This design was run with a modified .lib file in place of the original IHP SG13G2 PDK's. Gate delays, capacitances and power were changed (see the excerpt below), so these are not the results of the original IHP SG13G2. The PDK's .lef, .gds and wire RC files are unchanged.

### src/rtl/uart_pkg.sv
// Shared types and helpers for the single-channel UART transmitter.
package uart_pkg;

    // Frame sequencing states; ST_ prefix keeps them clear of parameter names.
    typedef enum logic [2:0] {
        ST_IDLE,
        ST_START,
        ST_DATA,
        ST_PARITY,
        ST_STOP
    } uart_state_t;

    // Legal values of the string parameters.
    localparam string PAR_NO    = "NO";
    localparam string PAR_EVEN  = "EVEN";
    localparam string PAR_ODD   = "ODD";
    localparam string FIRST_LSB = "LSB";
    localparam string FIRST_MSB = "MSB";

    // Clocks per bit, rounded to the nearest integer.
    function automatic int calc_div(input int clock, input int baud);
        return (clock + baud / 2) / baud;
    endfunction

endpackage

### src/rtl/uart_baud_tick.sv
// Bit-period timer: counts DIV clocks while enabled and pulses o_tick for
// one cycle on the last clock of each bit period. i_restart re-aligns the
// period to the accepting edge of a new frame.
module uart_baud_tick #(
    parameter int DIV = 8
) (
    input  logic clk,
    input  logic reset,
    input  logic i_restart,
    input  logic i_enable,
    output logic o_tick
);

    localparam int CW = ($clog2(DIV) > 0) ? $clog2(DIV) : 1;
    localparam logic [CW-1:0] LAST = CW'(DIV - 1);

    logic [CW-1:0] r_cnt;

    // Divide counter; held at zero while idle so the first tick lands DIV clocks after restart.
    always_ff @(posedge clk) begin
        if (reset || i_restart) begin
            r_cnt <= '0;
        end else if (i_enable) begin
            r_cnt <= (r_cnt == LAST) ? '0 : r_cnt + CW'(1);
        end
    end

    assign o_tick = i_enable && (r_cnt == LAST);

endmodule

### src/rtl/single_tx_uart.sv
// Single-channel UART transmitter: start bit, 8 data bits, optional parity,
// one stop bit. One byte per accepted start pulse; busy and txd registered.
module single_tx_uart
    import uart_pkg::*;
#(
    parameter int    CLOCK     = 8_000_000,
    parameter int    BAUD      = 1_000_000,
    parameter string PARITY    = "NO",
    parameter string FIRST_BIT = "LSB"
) (
    input  logic       clk,
    input  logic       reset,
    input  logic       start,
    input  logic [7:0] tx_data,
    output logic       busy,
    output logic       txd
);

    localparam int DIV          = calc_div(CLOCK, BAUD);
    localparam bit PAR_EN       = (PARITY != PAR_NO);
    localparam bit PAR_ODD_MODE = (PARITY == PAR_ODD);
    localparam bit MSB_FIRST    = (FIRST_BIT == FIRST_MSB);

    // Elaboration-time parameter checks.
    generate
        if (DIV < 2) begin : g_bad_div
            $error("single_tx_uart: CLOCK/BAUD gives fewer than 2 clocks per bit");
        end
        if (!((PARITY == PAR_NO) || (PARITY == PAR_EVEN) || (PARITY == PAR_ODD))) begin : g_bad_parity
            $error("single_tx_uart: PARITY must be NO, EVEN or ODD");
        end
        if (!((FIRST_BIT == FIRST_LSB) || (FIRST_BIT == FIRST_MSB))) begin : g_bad_first
            $error("single_tx_uart: FIRST_BIT must be LSB or MSB");
        end
    endgenerate

    uart_state_t r_state;
    uart_state_t w_state_next;
    logic [7:0]  r_shift;
    logic [7:0]  w_shift_next;
    logic [2:0]  r_bit_cnt;
    logic [2:0]  w_bit_cnt_next;
    logic        r_parity;
    logic        w_parity_next;
    logic        r_txd;
    logic        w_txd_next;
    logic        r_busy;
    logic        w_busy_next;
    logic        w_accept;
    logic        w_tick;
    logic        w_out_bit;
    logic [7:0]  w_shift_adv;

    uart_baud_tick #(
        .DIV (DIV)
    ) u_baud_tick (
        .clk       (clk),
        .reset     (reset),
        .i_restart (w_accept),
        .i_enable  (r_busy),
        .o_tick    (w_tick)
    );

    // Bit that goes on the line next, and the register after it is consumed.
    assign w_out_bit   = MSB_FIRST ? r_shift[7] : r_shift[0];
    assign w_shift_adv = MSB_FIRST ? {r_shift[6:0], 1'b0} : {1'b0, r_shift[7:1]};

    // Next-state and next-output logic for the frame sequencer.
    always_comb begin
        w_state_next   = r_state;
        w_shift_next   = r_shift;
        w_bit_cnt_next = r_bit_cnt;
        w_parity_next  = r_parity;
        w_txd_next     = r_txd;
        w_busy_next    = r_busy;
        w_accept       = 1'b0;

        unique case (r_state)
            ST_IDLE: begin
                w_txd_next  = 1'b1;
                w_busy_next = 1'b0;
            end
            ST_START: begin
                if (w_tick) begin
                    w_txd_next     = w_out_bit;
                    w_shift_next   = w_shift_adv;
                    w_bit_cnt_next = 3'd0;
                    w_state_next   = ST_DATA;
                end
            end
            ST_DATA: begin
                if (w_tick) begin
                    if (r_bit_cnt == 3'd7) begin
                        if (PAR_EN) begin
                            w_txd_next   = r_parity;
                            w_state_next = ST_PARITY;
                        end else begin
                            w_txd_next   = 1'b1;
                            w_state_next = ST_STOP;
                        end
                    end else begin
                        w_txd_next     = w_out_bit;
                        w_shift_next   = w_shift_adv;
                        w_bit_cnt_next = r_bit_cnt + 3'd1;
                    end
                end
            end
            ST_PARITY: begin
                if (w_tick) begin
                    w_txd_next   = 1'b1;
                    w_state_next = ST_STOP;
                end
            end
            ST_STOP: begin
                if (w_tick) begin
                    w_txd_next   = 1'b1;
                    w_busy_next  = 1'b0;
                    w_state_next = ST_IDLE;
                end
            end
            default: begin
                w_txd_next   = 1'b1;
                w_busy_next  = 1'b0;
                w_state_next = ST_IDLE;
            end
        endcase

        // Accept a new byte while idle, or at the very edge where busy would
        // fall, so a held start produces frames with no idle gap.
        if (start && ((r_state == ST_IDLE) || ((r_state == ST_STOP) && w_tick))) begin
            w_accept       = 1'b1;
            w_shift_next   = tx_data;
            w_parity_next  = (^tx_data) ^ PAR_ODD_MODE;
            w_bit_cnt_next = 3'd0;
            w_txd_next     = 1'b0;
            w_busy_next    = 1'b1;
            w_state_next   = ST_START;
        end
    end

    // State, datapath and output registers; reset aborts any frame in progress.
    always_ff @(posedge clk) begin
        if (reset) begin
            r_state   <= ST_IDLE;
            r_shift   <= '0;
            r_bit_cnt <= '0;
            r_parity  <= 1'b0;
            r_txd     <= 1'b1;
            r_busy    <= 1'b0;
        end else begin
            r_state   <= w_state_next;
            r_shift   <= w_shift_next;
            r_bit_cnt <= w_bit_cnt_next;
            r_parity  <= w_parity_next;
            r_txd     <= w_txd_next;
            r_busy    <= w_busy_next;
        end
    end

    assign busy = r_busy;
    assign txd  = r_txd;

endmodule

### config.mk
export PLATFORM = ihp-sg13g2
export DESIGN_NAME = single_tx_uart
export DESIGN_NICKNAME = d
export VERILOG_FILES = /design/src/rtl/uart_pkg.sv /design/src/rtl/uart_baud_tick.sv /design/src/rtl/single_tx_uart.sv
export SDC_FILE = /design/constraint.sdc
export NUM_CORES = 1
export LEC_CHECK = 0
export ABC_AREA = 1
export BUFFER_PORTS_ARGS = -buffer_cell sg13g2_buf_2
export CORE_AREA = 18 18 81 84
export DETAILED_ROUTE_END_ITERATION = 8
export DIE_AREA = 0 0 99 102
export LIB_FILES = /design/modified/sg13g2_stdcell_typ_1p20V_25C.lib
export PLACE_DENSITY = 0.83
export RECOVER_POWER = 25
export SKIP_LAST_GASP = 1
export SLEW_MARGIN = 20
export SYNTH_ARGS = -nofsm -noshare
export SYNTH_HDL_FRONTEND = slang
export SYNTH_HIERARCHICAL = 1
export SYNTH_SLANG_ARGS = --single-unit
### constraint.sdc
create_clock -name clk -period 3.02 [get_ports clk]
set_input_delay 0.604 -clock clk [delete_from_list [all_inputs] [get_ports clk]]
set_output_delay 0.604 -clock clk [all_outputs]
set_load 0.03 [all_outputs]
### ihp-sg13g2_excerpts/config.mk
# Excerpt of ihp-sg13g2/config.mk
# The design's config.mk overrides what is set with ?=.
export DONT_USE_CELLS += \
sg13g2_lgcp_1 \
sg13g2_sighold \
sg13g2_slgcp_1 \
sg13g2_dfrbp_2
export IO_PLACER_V ?= Metal2
export IO_PLACER_H ?= Metal3
export MIN_ROUTING_LAYER    ?= Metal2
export MAX_ROUTING_LAYER    ?= Metal5
### ihp-sg13g2_excerpts/tech.lef
# Excerpt of ihp-sg13g2/lef/sg13g2_tech.lef
LAYER Metal2
  TYPE ROUTING ;
  DIRECTION VERTICAL ;
  PITCH 0.48 ;
  WIDTH 0.20 ;
END Metal2
LAYER Metal3
  TYPE ROUTING ;
  DIRECTION HORIZONTAL ;
  PITCH 0.42 ;
  WIDTH 0.20 ;
END Metal3
LAYER Metal4
  TYPE ROUTING ;
  DIRECTION VERTICAL ;
  PITCH 0.48 ;
  WIDTH 0.20 ;
END Metal4
LAYER Metal5
  TYPE ROUTING ;
  DIRECTION HORIZONTAL ;
  PITCH 0.42 ;
  WIDTH 0.20 ;
END Metal5
# Excerpt of ihp-sg13g2/lef/sg13g2_stdcell.lef
SITE CoreSite
  CLASS CORE ;
  SIZE 0.48 BY 3.78 ;
END CoreSite
### ihp-sg13g2_excerpts/setRC.tcl
# Excerpt of ihp-sg13g2/setRC.tcl
# kohm/um and pF/um, for estimates until the routed wires are extracted.
set_layer_rc -layer Metal2 -resistance 2.53519E-03 -capacitance 1.69121E-04
set_layer_rc -layer Metal3 -resistance 1.54329E-03 -capacitance 1.82832E-04
set_layer_rc -layer Metal4 -resistance 6.31424E-04 -capacitance 1.66454E-04
set_layer_rc -layer Metal5 -resistance 6.84051E-04 -capacitance 8.57431E-05
set_wire_rc -signal -resistance 2.07259E-03 -capacitance 1.73072E-04
set_wire_rc -clock -resistance 2.48603E-03 -capacitance 1.44812E-04
### ihp-sg13g2_excerpts/modified/cells.lib
/* modified .lib: these are not the original PDK's values */
/* Excerpt of the modified library that the flow read. It holds, for a selection of cell families,
   the type with the most total area after synthesis of the first run. It also covers part of the
   worst setup path after layout of the first run. Delay tables are given for some arcs of that
   path, cut to the rows and columns near its slews and loads. The other tables are samples, cut to
   their first index points. Other cells, attributes and tables are omitted. */
/* /design/modified/sg13g2_stdcell_typ_1p20V_25C.lib (modified) */
library (sg13g2_stdcell_typ_1p20V_25C) {
  delay_model : table_lookup;
  capacitive_load_unit (1,pf);
  leakage_power_unit : "1pW";
  time_unit : "1ns";
  voltage_unit : "1V";
  nom_voltage : 1.2;
  power_lut_template (POWER_7x7ds1) {
    variable_1 : input_transition_time;
    variable_2 : total_output_net_capacitance;
  }
  lu_table_template (TIMING_DELAY_7x7ds1) {
    variable_1 : input_net_transition;
    variable_2 : total_output_net_capacitance;
  }
  power_lut_template (passive_POWER_7x1ds1) {
    variable_1 : input_transition_time;
  }
  cell (sg13g2_a21oi_1) {
    area : 9.072;
    cell_leakage_power : 152.254;
    pin (Y) {
      direction : "output";
      function : "!((A1*A2)+B1)";
      max_capacitance : 0.3;
      timing () {
        related_pin : "A1";
        timing_sense : negative_unate;
        timing_type : combinational;
        cell_rise (TIMING_DELAY_7x7ds1) {
          index_1 ("0.0186, 0.0966, 0.174");
          index_2 ("0.001, 0.0234");
          values ( \
            "0.0530085, 0.201934", \
            "0.082092, 0.238613", \
            "0.0980124, 0.269451" \
          );
        }
      }
    }
    pin (A1) {
      direction : "input";
      capacitance : 0.00256183;
      rise_capacitance : 0.00253803;
      fall_capacitance : 0.00258563;
    }
    pin (A2) {
      direction : "input";
      capacitance : 0.00259207;
      rise_capacitance : 0.00263145;
      fall_capacitance : 0.00255269;
    }
    pin (B1) {
      direction : "input";
      capacitance : 0.00244655;
      rise_capacitance : 0.00250648;
      fall_capacitance : 0.00238662;
    }
  }
  cell (sg13g2_buf_8) {
    area : 23.5872;
    cell_leakage_power : 1170.65;
    pin (X) {
      direction : "output";
      function : "A";
      max_capacitance : 2.4;
      timing () {
        related_pin : "A";
        timing_sense : positive_unate;
        timing_type : combinational;
        cell_rise (TIMING_DELAY_7x7ds1) {
          index_1 ("0.0186, 0.0966, 0.174");
          index_2 ("0.001, 0.1872");
          values ( \
            "0.064251, 0.148018", \
            "0.10773, 0.192849", \
            "0.136017, 0.223394" \
          );
        }
      }
    }
    pin (A) {
      direction : "input";
      capacitance : 0.00796618;
      rise_capacitance : 0.00809923;
      fall_capacitance : 0.00783313;
    }
  }
  cell (sg13g2_dfrbpq_1) {
    area : 48.9888;
    cell_leakage_power : 867.877;
    pin (Q) {
      direction : "output";
      function : "IQ";
      max_capacitance : 0.3;
      timing () {
        related_pin : "CLK";
        timing_sense : non_unate;
        timing_type : rising_edge;
        cell_rise (TIMING_DELAY_7x7ds1) {
          index_1 ("0.0186, 0.0966");
          index_2 ("0.0234, 0.039, 0.0648");
          values ( \
            "0.279161, 0.333739, 0.424295", \
            "0.327225, 0.381949, 0.472054" \
          );
        }
      }
    }
    pin (CLK) {
      direction : "input";
      capacitance : 0.00326822;
      rise_capacitance : 0.00350383;
      fall_capacitance : 0.00299334;
      internal_power () {
        rise_power (passive_POWER_7x1ds1) {
          index_1 ("0.0186, 0.0966");
          values ( \
            "0.0148027, 0.0142851" \
          );
        }
      }
    }
    pin (D) {
      direction : "input";
      capacitance : 0.00167515;
      rise_capacitance : 0.00166325;
      fall_capacitance : 0.00168707;
    }
    pin (RESET_B) {
      direction : "input";
      capacitance : 0.00600226;
      rise_capacitance : 0.00601398;
      fall_capacitance : 0.00599249;
    }
    ff (IQ,IQN) {
      clear : "RESET_B'";
      clocked_on : "CLK";
      next_state : "D";
    }
  }
  cell (sg13g2_inv_1) {
    area : 5.4432;
    cell_leakage_power : 83.7943;
    pin (Y) {
      direction : "output";
      function : "!(A)";
      max_capacitance : 0.3;
      timing () {
        related_pin : "A";
        timing_sense : negative_unate;
        timing_type : combinational;
        cell_fall (TIMING_DELAY_7x7ds1) {
          index_1 ("0.0186, 0.0966, 0.174");
          index_2 ("0.001, 0.0234, 0.039");
          values ( \
            "0.0192873, 0.0699838, 0.10341", \
            "0.0384937, 0.114314, 0.150818", \
            "0.0488946, 0.147338, 0.190287" \
          );
        }
      }
      internal_power () {
        related_pin : "A";
        rise_power (POWER_7x7ds1) {
          index_1 ("0.0186, 0.0966, 0.174");
          index_2 ("0.001, 0.0234");
          values ( \
            "0.00177649, 0.00228446", \
            "0.00177597, 0.00200169", \
            "0.00199064, 0.00193653" \
          );
        }
      }
    }
    pin (A) {
      direction : "input";
      capacitance : 0.0029248;
      rise_capacitance : 0.00297758;
      fall_capacitance : 0.00287202;
    }
  }
  cell (sg13g2_nand2_1) {
    area : 7.2576;
    cell_leakage_power : 63.3716;
    pin (Y) {
      direction : "output";
      function : "!(A*B)";
      max_capacitance : 0.3;
      internal_power () {
        related_pin : "B";
        rise_power (POWER_7x7ds1) {
          index_1 ("0.0186, 0.0966, 0.174");
          index_2 ("0.001, 0.0234");
          values ( \
            "0.00253196, 0.00272346", \
            "0.00233394, 0.00254677", \
            "0.00248495, 0.00246672" \
          );
        }
      }
    }
    pin (A) {
      direction : "input";
      capacitance : 0.00265506;
      rise_capacitance : 0.00269343;
      fall_capacitance : 0.00261668;
    }
    pin (B) {
      direction : "input";
      capacitance : 0.00273987;
      rise_capacitance : 0.00284835;
      fall_capacitance : 0.00263138;
    }
  }
  cell (sg13g2_nand3_1) {
    area : 9.072;
    pin (Y) {
      direction : "output";
      function : "!(A*B*C)";
      max_capacitance : 0.3;
      timing () {
        related_pin : "B";
        timing_sense : negative_unate;
        timing_type : combinational;
        cell_rise (TIMING_DELAY_7x7ds1) {
          index_1 ("0.174, 0.3294");
          index_2 ("0.0234, 0.039, 0.0648");
          values ( \
            "0.173119, 0.222771, 0.297696", \
            "0.228589, 0.290329, 0.376793" \
          );
        }
      }
      timing () {
        related_pin : "C";
        timing_sense : negative_unate;
        timing_type : combinational;
        cell_fall (TIMING_DELAY_7x7ds1) {
          index_1 ("0.0186, 0.0966");
          index_2 ("0.001, 0.0234");
          values ( \
            "0.0577226, 0.194438", \
            "0.0837218, 0.226001" \
          );
        }
      }
    }
    pin (A) {
      direction : "input";
      capacitance : 0.00264939;
      rise_capacitance : 0.00268248;
      fall_capacitance : 0.0026163;
    }
    pin (B) {
      direction : "input";
      capacitance : 0.00276873;
      rise_capacitance : 0.00286572;
      fall_capacitance : 0.00267174;
    }
    pin (C) {
      direction : "input";
      capacitance : 0.00274084;
      rise_capacitance : 0.00285223;
      fall_capacitance : 0.00262944;
    }
  }
  cell (sg13g2_nor2_2) {
    area : 10.8864;
    cell_leakage_power : 159.227;
    pin (Y) {
      direction : "output";
      function : "!(A+B)";
      max_capacitance : 0.3;
      timing () {
        related_pin : "A";
        timing_sense : negative_unate;
        timing_type : combinational;
        cell_rise (TIMING_DELAY_7x7ds1) {
          index_1 ("0.0186, 0.0966, 0.174");
          index_2 ("0.001, 0.0234");
          values ( \
            "0.0567282, 0.152932", \
            "0.0903285, 0.197133", \
            "0.10741, 0.231451" \
          );
        }
      }
    }
    pin (A) {
      direction : "input";
      capacitance : 0.00644169;
      rise_capacitance : 0.00639094;
      fall_capacitance : 0.00649243;
    }
    pin (B) {
      direction : "input";
      capacitance : 0.0062208;
      rise_capacitance : 0.00638374;
      fall_capacitance : 0.00605784;
    }
  }
  cell (sg13g2_o21ai_1) {
    area : 9.072;
    cell_leakage_power : 158.3;
    pin (Y) {
      direction : "output";
      function : "!((A1+A2)*B1)";
      max_capacitance : 0.3;
      timing () {
        related_pin : "A1";
        timing_sense : negative_unate;
        timing_type : combinational;
        cell_rise (TIMING_DELAY_7x7ds1) {
          index_1 ("0.0186, 0.0966, 0.174");
          index_2 ("0.001, 0.0234");
          values ( \
            "0.0701836, 0.234808", \
            "0.100116, 0.268834", \
            "0.119578, 0.297953" \
          );
        }
      }
    }
    pin (A1) {
      direction : "input";
      capacitance : 0.00394471;
      rise_capacitance : 0.00405309;
      fall_capacitance : 0.00383634;
    }
    pin (A2) {
      direction : "input";
      capacitance : 0.0039085;
      rise_capacitance : 0.00412722;
      fall_capacitance : 0.00368978;
    }
    pin (B1) {
      direction : "input";
      capacitance : 0.00375527;
      rise_capacitance : 0.00386056;
      fall_capacitance : 0.00364998;
    }
  }
  cell (sg13g2_tiehi) {
    area : 7.2576;
    cell_leakage_power : 52.2595;
    pin (L_HI) {
      direction : "output";
      function : "1";
    }
  }
}
The following results are with the modified .lib, not the original.
The excerpt's cells in the synthesized netlist of the first run
cells by type
  cell type        count  total area (um^2)
  dfrbpq_1         19     930.8
  nand2_1          42     304.8
  nand3_1          30     272.2
  inv_1            43     234.1
  a21oi_1          5      45.4
  o21ai_1          4      36.3
  buf_8            1      23.6
  nor2_2           2      21.8
  tiehi            2      14.5
  other types (5)  16     168.7
  total            164    2,052.1

Worst setup path after layout of the first run, arc by arc
Extracted parasitics: loads include the wires, and delays are computed at the effective capacitance, not at the whole load.

launch
  path kind = reg-to-reg
  clock arrival at the launching flip-flop = 0.2229 ns

arcs
  cell type  pins    transitions  wire delay to the input (ns)  input transition (ns)  load capacitance (pF)  arc delay (ns)  output arrival (ns)
  dfrbpq_1   CLK->Q  rise->rise   0.0000                        0.0722                 0.0268                 0.3241          0.5470
  nand4_1    B->Y    rise->fall   0.0002                        0.1444                 0.0091                 0.1793          0.7265
  inv_1      A->Y    fall->rise   0.0001                        0.1424                 0.0127                 0.0956          0.8222
  inv_1      A->Y    rise->fall   0.0001                        0.0781                 0.0210                 0.0959          0.9182
  nand2_1    A->Y    fall->rise   0.0003                        0.0811                 0.0076                 0.0642          0.9827
  nand3_1    C->Y    rise->fall   0.0001                        0.0524                 0.0225                 0.2025          1.1853
  nand3_1    B->Y    fall->rise   0.0001                        0.2092                 0.0330                 0.2177          1.4031
  nand2_2    A->Y    rise->fall   0.0007                        0.1762                 0.0304                 0.1556          1.5593
  nand2_1    A->Y    fall->rise   0.0002                        0.1284                 0.0040                 0.0612          1.6208
  nand3_1    B->Y    rise->fall   0.0000                        0.0471                 0.0049                 0.0876          1.7084
  inv_1      A->Y    fall->rise   0.0000                        0.0732                 0.0040                 0.0433          1.7518

end of the path
  arrival = 1.7519 ns
  required time = 3.0966 ns
  slack = 1.3448 ns

The following results are with the modified .lib, not the original.
==> impl_metrics.csv, run 1 <==
group,metric,value,unit
hold_path,hold_path_class,"flip-flop to flip-flop",
clocking,clkTransAtPathRegs,70,ps
timing,fmax,597,MHz
setup_path,required,3100,ps
global_routing,grt_pass1_wl,5.70,mm
synth,yosysSeqAreaShare,45.4,%
final_layout,fill_cells,240,
clocking,cts_setup_buffers,0,
setup_path,critical_path_class,"flip-flop to flip-flop",
final_layout,diodes,0,
setup_path,worst-path-max-fanout,8,
die,dieHeight,102,um
placement,gp_congestion,0.502,
die,rows,17,
placement,place_ws,1410,ps
clocking,cts_hold_buf,0,
timing,worst_slack,1340,ps
setup_path,max_stage_delay,320,ps
synth,netlist_area,0.00205,sq mm
status,status,"finished clean",
placement,hpwl,2.64,mm
timing,worst_pin_slew,277,ps
synth,yosys_warnings,4,
die,die_area,0.0101,sq mm
placement,port_buffers,12,
timing,maxSlewHeadroom,88.9,%
timing,drv_fanout,0,
die,io_pins,13,
global_routing,track_usage,5.19,%
setup_path,crit_arrival,1750,ps
drt,vias,1050,
drt,wl_per_cell,16.5,um
clocking,cts_sinks,19,
drt,drt_wl_total,3.31,mm
final_layout,layout-drive-gt1-share,9.45,%
drt,first_iter_violations,82,
timing,finalSetupTns,0,ps
synth,synthDistinctLibCells,14,
clocking,cts_resized,0,
die,coreArea,0.00401,sq mm
synth,syn_area_per_cell,12.5,sq um
clocking,clock_path_buffers,2,
timing,skew,9.97,ps
global_routing,antenna_found_initial,0,
synth,syn_inst,164,
setup_path,crit_path_end_kind,"flip-flop",
final_layout,area_growth,13.7,%
clocking,htree_levels,2,
setup_path,crit_chain,"nand4_1 > inv_1 > inv_1 > nand2_1 > nand3_1 > nand3_1 > nand2_2 > nand2_1 > nand3_1 > inv_1",
final_layout,layout_common_cells,"43 x inv_1, 43 x nand2_1, 30 x nand3_1",
timing,maxSlewViolCount,0,
drt,viasPerCell,5.22,
setup_path,start_kind,"flip-flop",
drt,drt.antenna.violating_nets,0,
global_routing,grt_max_degree,9,
clocking,cts_inserted_buffers,5,
clocking,cts_tree,"done",
die,n_tap_cell,0,
power_and_ir_drop,ir_drop,5520,uV
timing,period_share,55.5,%
timing,hold_viol,0,
power_and_ir_drop,p_leak,0.109,uW
final_layout,finish.net_count,213,
setup_path,ff2ff_setup_slack,1340,ps
die,initial_core_util,51.2,%
power_and_ir_drop,power.density,449,mW/mm^2
timing,finalSetupViolCount,0,
die,die_w,99,um
clocking,clk_latency,230,ps
global_routing,grt_pass1_vias,1022,
synth,synth_seq_cells,19,
run,drv_cap,0,
timing,fin_crit,1680,ps
drt,post-route-drc-count,0,
drt,first_pass_iters,4,
global_routing,grt.overflow.total,0,
setup_path,cpMaxStageDelayCell,"dfrbpq_1",
clocking,clockRootBuffer,"buf_2",
timing,grt_setup_unrepaired,"no",
cells in the mapped netlist:
| master | number | area share [%] |
|---|---|---|
| inv_1 | 43 | 11 |
| nand2_1 | 42 | 15 |
| nand3_1 | 30 | 13 |
| dfrbpq_1 | 19 | 45 |
| nand4_1 | 9 | 4.8 |
| a21oi_1 | 5 | 2.2 |
| o21ai_1 | 4 | 1.8 |
| nand2b_1 | 3 | 1.3 |
| nand2_2 | 2 | 1.1 |
| nor2_2 | 2 | 1.1 |
| tiehi | 2 | 0.71 |
| buf_2 | 1 | 0.44 |
| buf_8 | 1 | 1.1 |
| nand3b_1 | 1 | 0.62 |
area by class of cell:
cell class,count,area [sq um],area share (%)
clock buffer,6,59.9,2.57
inverter,43,234,10.0
multi-input combinational,98,836,35.8
sequential,19,931,39.9
tie,19,138,5.91
timing repair buffer,16,134,5.75
worst paths after layout:
kind | to | cells past startpoint | from
worst max-delay path | r_shift[4]$_SDFFE_PP0P_ | 10 | busy$_SDFFE_PP0P_
worst min register to register | r_shift[7]$_SDFFE_PP0P_ | 2 | r_shift[7]$_SDFFE_PP0P_
worst max register to register | r_shift[4]$_SDFFE_PP0P_ | 10 | busy$_SDFFE_PP0P_
worst min-delay path | r_shift[7]$_SDFFE_PP0P_ | 2 | r_shift[7]$_SDFFE_PP0P_
through the flow:
step           util [%]  total power (uW)  area [sq um]  hold slack (ps)  instances
2_1_floorplan         -               887          2180              329        181
3_3_place_gp       56.9               931          2280              366        195
3_5_place_dp       56.9               939          2280              372        195
4_1_cts            58.4              1050          2340              397        201
5_1_grt            58.2              1120          2330              423        201
6_report           58.2              1050          2330              385        201
kinds of logic after synthesis:
logic type	synth area share, %
simple gates	37.0
buf+inv	13.0
flops	45.4
compound gates	3.98
other cells	0.707
where the power goes:
part,total (uW),internal (uW),switching [uW]
Sequential,586,560,25.9
Clock,119,60.9,58.2
Combinational,344,141,202
layer usage:
layer | vias to the layer above | global-route usage [%] | wire length [um]
Metal1 | 576 | - | -
Metal4 | 0 | 0.235 | 201
Metal3 | 36 | 7.54 | 1360
Metal2 | 438 | 13.6 | 1750
Metal5 | - | 0 | 0
registers in the layout, summed over array words and instances (netlist names):
signal,flops
txd,1
r_state,3
r_bit_cnt,3
r_shift,8
busy,1
u_baud_tick/r_cnt,3
worst max-delay path: cells and delay by family, from the launching register on:
family                 cells  cell delay, ps
buffers and inverters      3             240
DFF                        1             320
and+or+nand+nor            7             970
Power figures use the tool's default switching activity.
==> run 2: changes to the inputs <==
==> constraint.sdc (replaced) <==
create_clock -name clk -period 1.6 [get_ports clk]
set_input_delay 0.32 -clock clk [delete_from_list [all_inputs] [get_ports clk]]
set_output_delay 0.32 -clock clk [all_outputs]
set_load 0.03 [all_outputs]
The following results are with the modified .lib, not the original.
==> impl_metrics.csv, run 2 (synthesized netlist as in run 1, its figures left out) <==
group,metric,value,unit
final_layout,area_growth,15.1,%
timing,fmax,700,MHz
setup_path,crit_path_end_kind,"flip-flop",
final_layout,largest-register,"r_shift",
final_layout,layout_common_cells,"43 x inv_1, 42 x nand2_1, 30 x nand3_1",
die,coreArea,0.00401,sq mm
clocking,cts_inserted_buffers,5,
timing,maxSlewHeadroom,91.5,%
setup_path,start_kind,"flip-flop",
clocking,clock_path_buffers,2,
global_routing,grt_pass1_vias,1049,
setup_path,crit_chain,"nand4_1 > inv_1 > inv_1 > nand2_2 > nand3_1 > buf_1 > nand2_1 > inv_1 > o21ai_1 > inv_1 > nand2_1 > inv_1",
timing,hold_ws,255,ps
drt,wl_metal2,1.67,mm
power_and_ir_drop,p_leak,0.109,uW
status,status,"finished clean",
setup_path,required,1700,ps
drt,first_iter_violations,128,
setup_path,cp_common_cell,"inv_1",
placement,placement.cell_area,0.00229,sq mm
die,die_w,99,um
timing,hold_viol,0,
setup_path,crit_arrival,1530,ps
drt,viasPerCell,5.12,
setup_path,cpMaxStageDelayCell,"dfrbpq_1",
drt,post-route-drc-count,0,
global_routing,grt_pass1_wl,5.71,mm
timing,fin_crit,1430,ps
final_layout,largest_reg_flops,8,
die,rows,17,
clocking,clockRootBuffer,"buf_2",
drt,vias,1044,
clocking,clkTransAtPathRegs,70,ps
timing,finalSetupViolCount,0,
run,drv_cap,0,
setup_path,worst-path-max-fanout,6,
timing,grt_setup_unrepaired,"no",
timing,skew,11.7,ps
drt,first_pass_iters,4,
clocking,clk_latency,240,ps
global_routing,track_usage,5.16,%
placement,port_buffers,12,
global_routing,antenna_found_initial,0,
placement,hpwl,2.55,mm
final_layout,design_area,0.00236,sq mm
drt,wl_per_cell,15.7,um
drt,dr_wl_metal4,188,um
final_layout,finish.net_count,216,
drt,drt.antenna.violating_nets,0,
die,initial_core_util,51.2,%
timing,worst_pin_slew,214,ps
drt,wl_metal3,1.35,mm
setup_path,max_stage_delay,300,ps
timing,maxSlewViolCount,0,
final_layout,layout-drive-gt1-share,10.8,%
final_layout,diodes,0,
setup_path,critical_path_class,"flip-flop to flip-flop",
power_and_ir_drop,power.density,850,mW/mm^2
drt,drt_wl_total,3.20,mm
die,die_area,0.0101,sq mm
die,n_tap_cell,0,
placement,gp_congestion,0.517,
global_routing,grt.overflow.total,0,
global_routing,grt_max_degree,9,
timing,period_share,89.3,%
clocking,cts_tree,"done",
timing,drv_fanout,0,
die,dieHeight,102,um
final_layout,final_common_cell,"inv_1",
timing,finalSetupTns,0,ps
power_and_ir_drop,ir_drop,17900,uV
hold_path,hold_path_class,"input pin to flip-flop",
clocking,htree_levels,2,
die,io_pins,13,
setup_path,crit_buf_inv,6,
clocking,cts_sinks,19,
setup_path,critical-path-top-delay-family,"buffers and inverters",
## run 2: stage by stage
stage	total power (uW)	setup WS, ps	utilization [%]	cells
after global routing	2150	10.9	58.9	204
after global placement	1760	239	57.1	196
after floorplan	1670	138	-	181
final	2010	171	58.9	204
after CTS	2000	113	58.6	202
after detailed placement	1780	149	57.1	196
## run 2: final cells by class
| type | instances | area [sq um] |
|---|---|---|
| clock buffers | 6 | 59.9 |
| flip-flops and latches | 19 | 933 |
| tie cells | 19 | 138 |
| multi-input cells | 98 | 840 |
| repair buffers | 19 | 158 |
| fillers | 243 | 1650 |
| inverters | 43 | 234 |
## run 2: worst paths after layout
check / startpoint / end / slack [ps] / cells after the start
min reg2reg: r_shift[7]$_SDFFE_PP0P_ / r_shift[7]$_SDFFE_PP0P_ / 380 / 2
min: reset / busy$_SDFFE_PP0P_ / 250 / 2
max: u_baud_tick/r_cnt[0]$_SDFFE_PP0P_ / r_bit_cnt[2]$_SDFFE_PP0P_ / 170 / 12
max reg2reg: u_baud_tick/r_cnt[0]$_SDFFE_PP0P_ / r_bit_cnt[2]$_SDFFE_PP0P_ / 170 / 12
## run 2: report_power, final
part           switching [uW]  total [uW]  internal, uW
sequential               46.7        1110          1060
combinational             391         677           286
clock                     111         226           115
## run 2: repair_timing
action                     4_1_cts  5_1_grt
hold buffers                     0        0
resized for setup                0        2
setup endpoints to repair        0        9
setup buffers                    0        2
## run 2: per-layer routing
metal	track usage, %	share of wire (%)	vias to the layer above
Metal5	0	0	-
Metal4	0.658	5.9	0
Metal3	7.69	42	32
Metal2	12.9	52	426
Metal1	-	-	586
==> run 3: changes to the inputs <==
--- a/config.mk
+++ b/config.mk
@@ -7,9 +7,8 @@
 export LEC_CHECK = 0
 export ABC_AREA = 1
 export BUFFER_PORTS_ARGS = -buffer_cell sg13g2_buf_2
-export CORE_AREA = 18 18 81 84
+export CORE_UTILIZATION = 50
 export DETAILED_ROUTE_END_ITERATION = 8
-export DIE_AREA = 0 0 99 102
 export LIB_FILES = /design/modified/sg13g2_stdcell_typ_1p20V_25C.lib
 export PLACE_DENSITY = 0.83
 export RECOVER_POWER = 25
==> constraint.sdc (replaced) <==
create_clock -name clk -period 1.2 [get_ports clk]
set_input_delay 0.24 -clock clk [delete_from_list [all_inputs] [get_ports clk]]
set_output_delay 0.24 -clock clk [all_outputs]
set_load 0.03 [all_outputs]
The following results are with the modified .lib, not the original.
==> impl_metrics.csv, run 3 (synthesized netlist as in run 1, its figures left out) <==
group,metric,value,unit
final_layout,finish.net_count,237,
die,dieHeight,99.1,um
setup_path,max_stage_delay,260,ps
setup_path,crit_path_end_kind,"flip-flop",
setup_path,cp_common_cell,"nand3_1",
clocking,htree_levels,2,
die,n_tap_cell,0,
final_layout,largest_reg_flops,8,
die,initial_core_util,53.6,%
final_layout,area_growth,24.8,%
setup_path,crit_start,"u_baud_tick/r_cnt[1]$_SDFFE_PP0P_",
drt,post-route-drc-count,0,
run,drv_cap,0,
timing,maxSlewViolCount,0,
timing,fmax,794,MHz
clocking,clockRootBuffer,"buf_2",
setup_path,cpMaxStageDelayCell,"dfrbpq_1",
setup_path,crit_chain,"nand4_1 > inv_1 > inv_2 > nand2_2 > nand3_1 > nand3_1 > nand2_2 > nand2_1 > nand3_1 > inv_1",
hold_path,min_from,"reset",
hold_path,hold_path_class,"input pin to flip-flop",
timing,skew,14.0,ps
power_and_ir_drop,comb_power_share,38.1,%
power_and_ir_drop,p_sw,803,uW
placement,hpwl,2.80,mm
setup_path,required,1290,ps
power_and_ir_drop,p_leak,0.0947,uW
timing,maxSlewHeadroom,91.3,%
final_layout,layout_common_cells,"40 x inv_1, 37 x nand2_1, 30 x nand3_1",
global_routing,grt_pass1_wl,6.41,mm
placement,gp_congestion,0.440,
timing,period_share,105,%
power_and_ir_drop,swShare,28.0,%
power_and_ir_drop,power.density,1120,mW/mm^2
final_layout,fill_cells,201,
timing,fin_crit,1260,ps
global_routing,track_usage,6.08,%
global_routing,grt_max_degree,9,
timing,worst_slack,-58.8,ps
power_and_ir_drop,sequentialPowerShare,51.3,%
status,violations,"setup timing",
setup_path,critical-path-top-delay-family,"simple AND/OR/NAND/NOR gates",
die,coreArea,0.00383,sq mm
timing,finalSetupViolCount,11,
final_layout,layout-drive-gt1-share,17.3,%
timing,hold_viol,0,
setup_path,timing.rr.start,"u_baud_tick/r_cnt[1]$_SDFFE_PP0P_",
placement,port_buffers,12,
clocking,cts_sinks,19,
final_layout,largest-register,"r_shift",
timing,worst_pin_slew,218,ps
status,status,"finished with violations",
placement,place_inst,206,
die,die_area,0.00981,sq mm
die,rows,16,
drt,first_pass_iters,4,
timing,finalSetupTns,-422,ps
global_routing,grt.overflow.total,0,
global_routing,grt_pass1_vias,1201,
global_routing,antenna_found_initial,0,
clocking,clk_latency,230,ps
drt,first_iter_violations,123,
power_and_ir_drop,power.share.clock,10.6,%
setup_path,crit_arrival,1340,ps
drt,viasPerCell,5.44,
die,io_pins,13,
drt,vias,1225,
clocking,clock_path_buffers,2,
setup_path,critical_path_class,"flip-flop to flip-flop",
drt,drt.antenna.violating_nets,0,
setup_path,crit_buf_inv,3,
drt,wl_per_cell,17.3,um
final_layout,diodes,0,
clocking,clkTransAtPathRegs,70,ps
clocking,cts_tree,"done",
drt,drt_wl_total,3.90,mm
power_and_ir_drop,internal_power,2070,uW
setup_path,worst-path-max-fanout,8,
final_layout,final_common_cell,"inv_1",
timing,drv_fanout,0,
setup_path,start_kind,"flip-flop",
final_layout,instances_no_fill,225,
clocking,cts_inserted_buffers,5,
power_and_ir_drop,ir_drop,8870,uV
die,die_w,99.1,um
timing,grt_setup_unrepaired,"yes",
[run 3: cell type report]
cell class / count / area [sq um] / area share (%)
multi-input cells: 98 / 858 / 33.5
flip-flops and latches: 19 / 936 / 36.6
repair buffers: 40 / 328 / 12.8
inverters: 43 / 240 / 9.36
tie cells: 19 / 138 / 5.39
clock buffers: 6 / 59.9 / 2.34
[run 3: worst paths after layout]
path                             end  slack, ps  cells after the start
max reg2reg  r_shift[3]$_SDFFE_PP0P_        -60                     10
min                busy$_SDFFE_PP0P_        190                      2
min reg2reg  r_shift[7]$_SDFFE_PP0P_        410                      2
max          r_shift[3]$_SDFFE_PP0P_        -60                     10
[run 3: power groups by stage]
| stage | sequential (uW) | clock [uW] | combinational, uW |
|---|---|---|---|
| after global routing | 1480 | 337 | 1230 |
| final | 1470 | 305 | 1090 |
| after global placement | 1490 | 0 | 950 |
| after CTS | 1470 | 309 | 1010 |
| after floorplan | 1500 | 0 | 741 |
| after detailed placement | 1490 | 0 | 972 |
[run 3: metrics by stage]
stage	area, sq um	util [%]	setup WS (ps)	total power (uW)	hold WS (ps)
finish	2560	66.8	-58.8	2870	187
global route	2560	66.8	-189	3050	168
CTS	2530	66.0	-17.3	2780	181
detailed placement	2370	61.9	-35.7	2470	387
global placement	2370	61.9	12.2	2440	359
floorplan	2180	-	-122	2250	306
[run 3: what timing repair did]
action / 4_1_cts / 5_1_grt
gates resized for setup: 4 / 9
hold buffers: 0 / 0
setup buffers: 12 / 5
gates cloned: 0 / 0
pin swaps: 4 / 4
endpoints found under the setup margin: 12 / 19
[run 3: routing by layer]
layer	up-vias	GRT usage, %	wire length [um]
Metal2	533	15.9	2070
Metal3	64	8.62	1520
Metal1	628	-	-
Metal5	-	0	0
Metal4	0	0.867	315
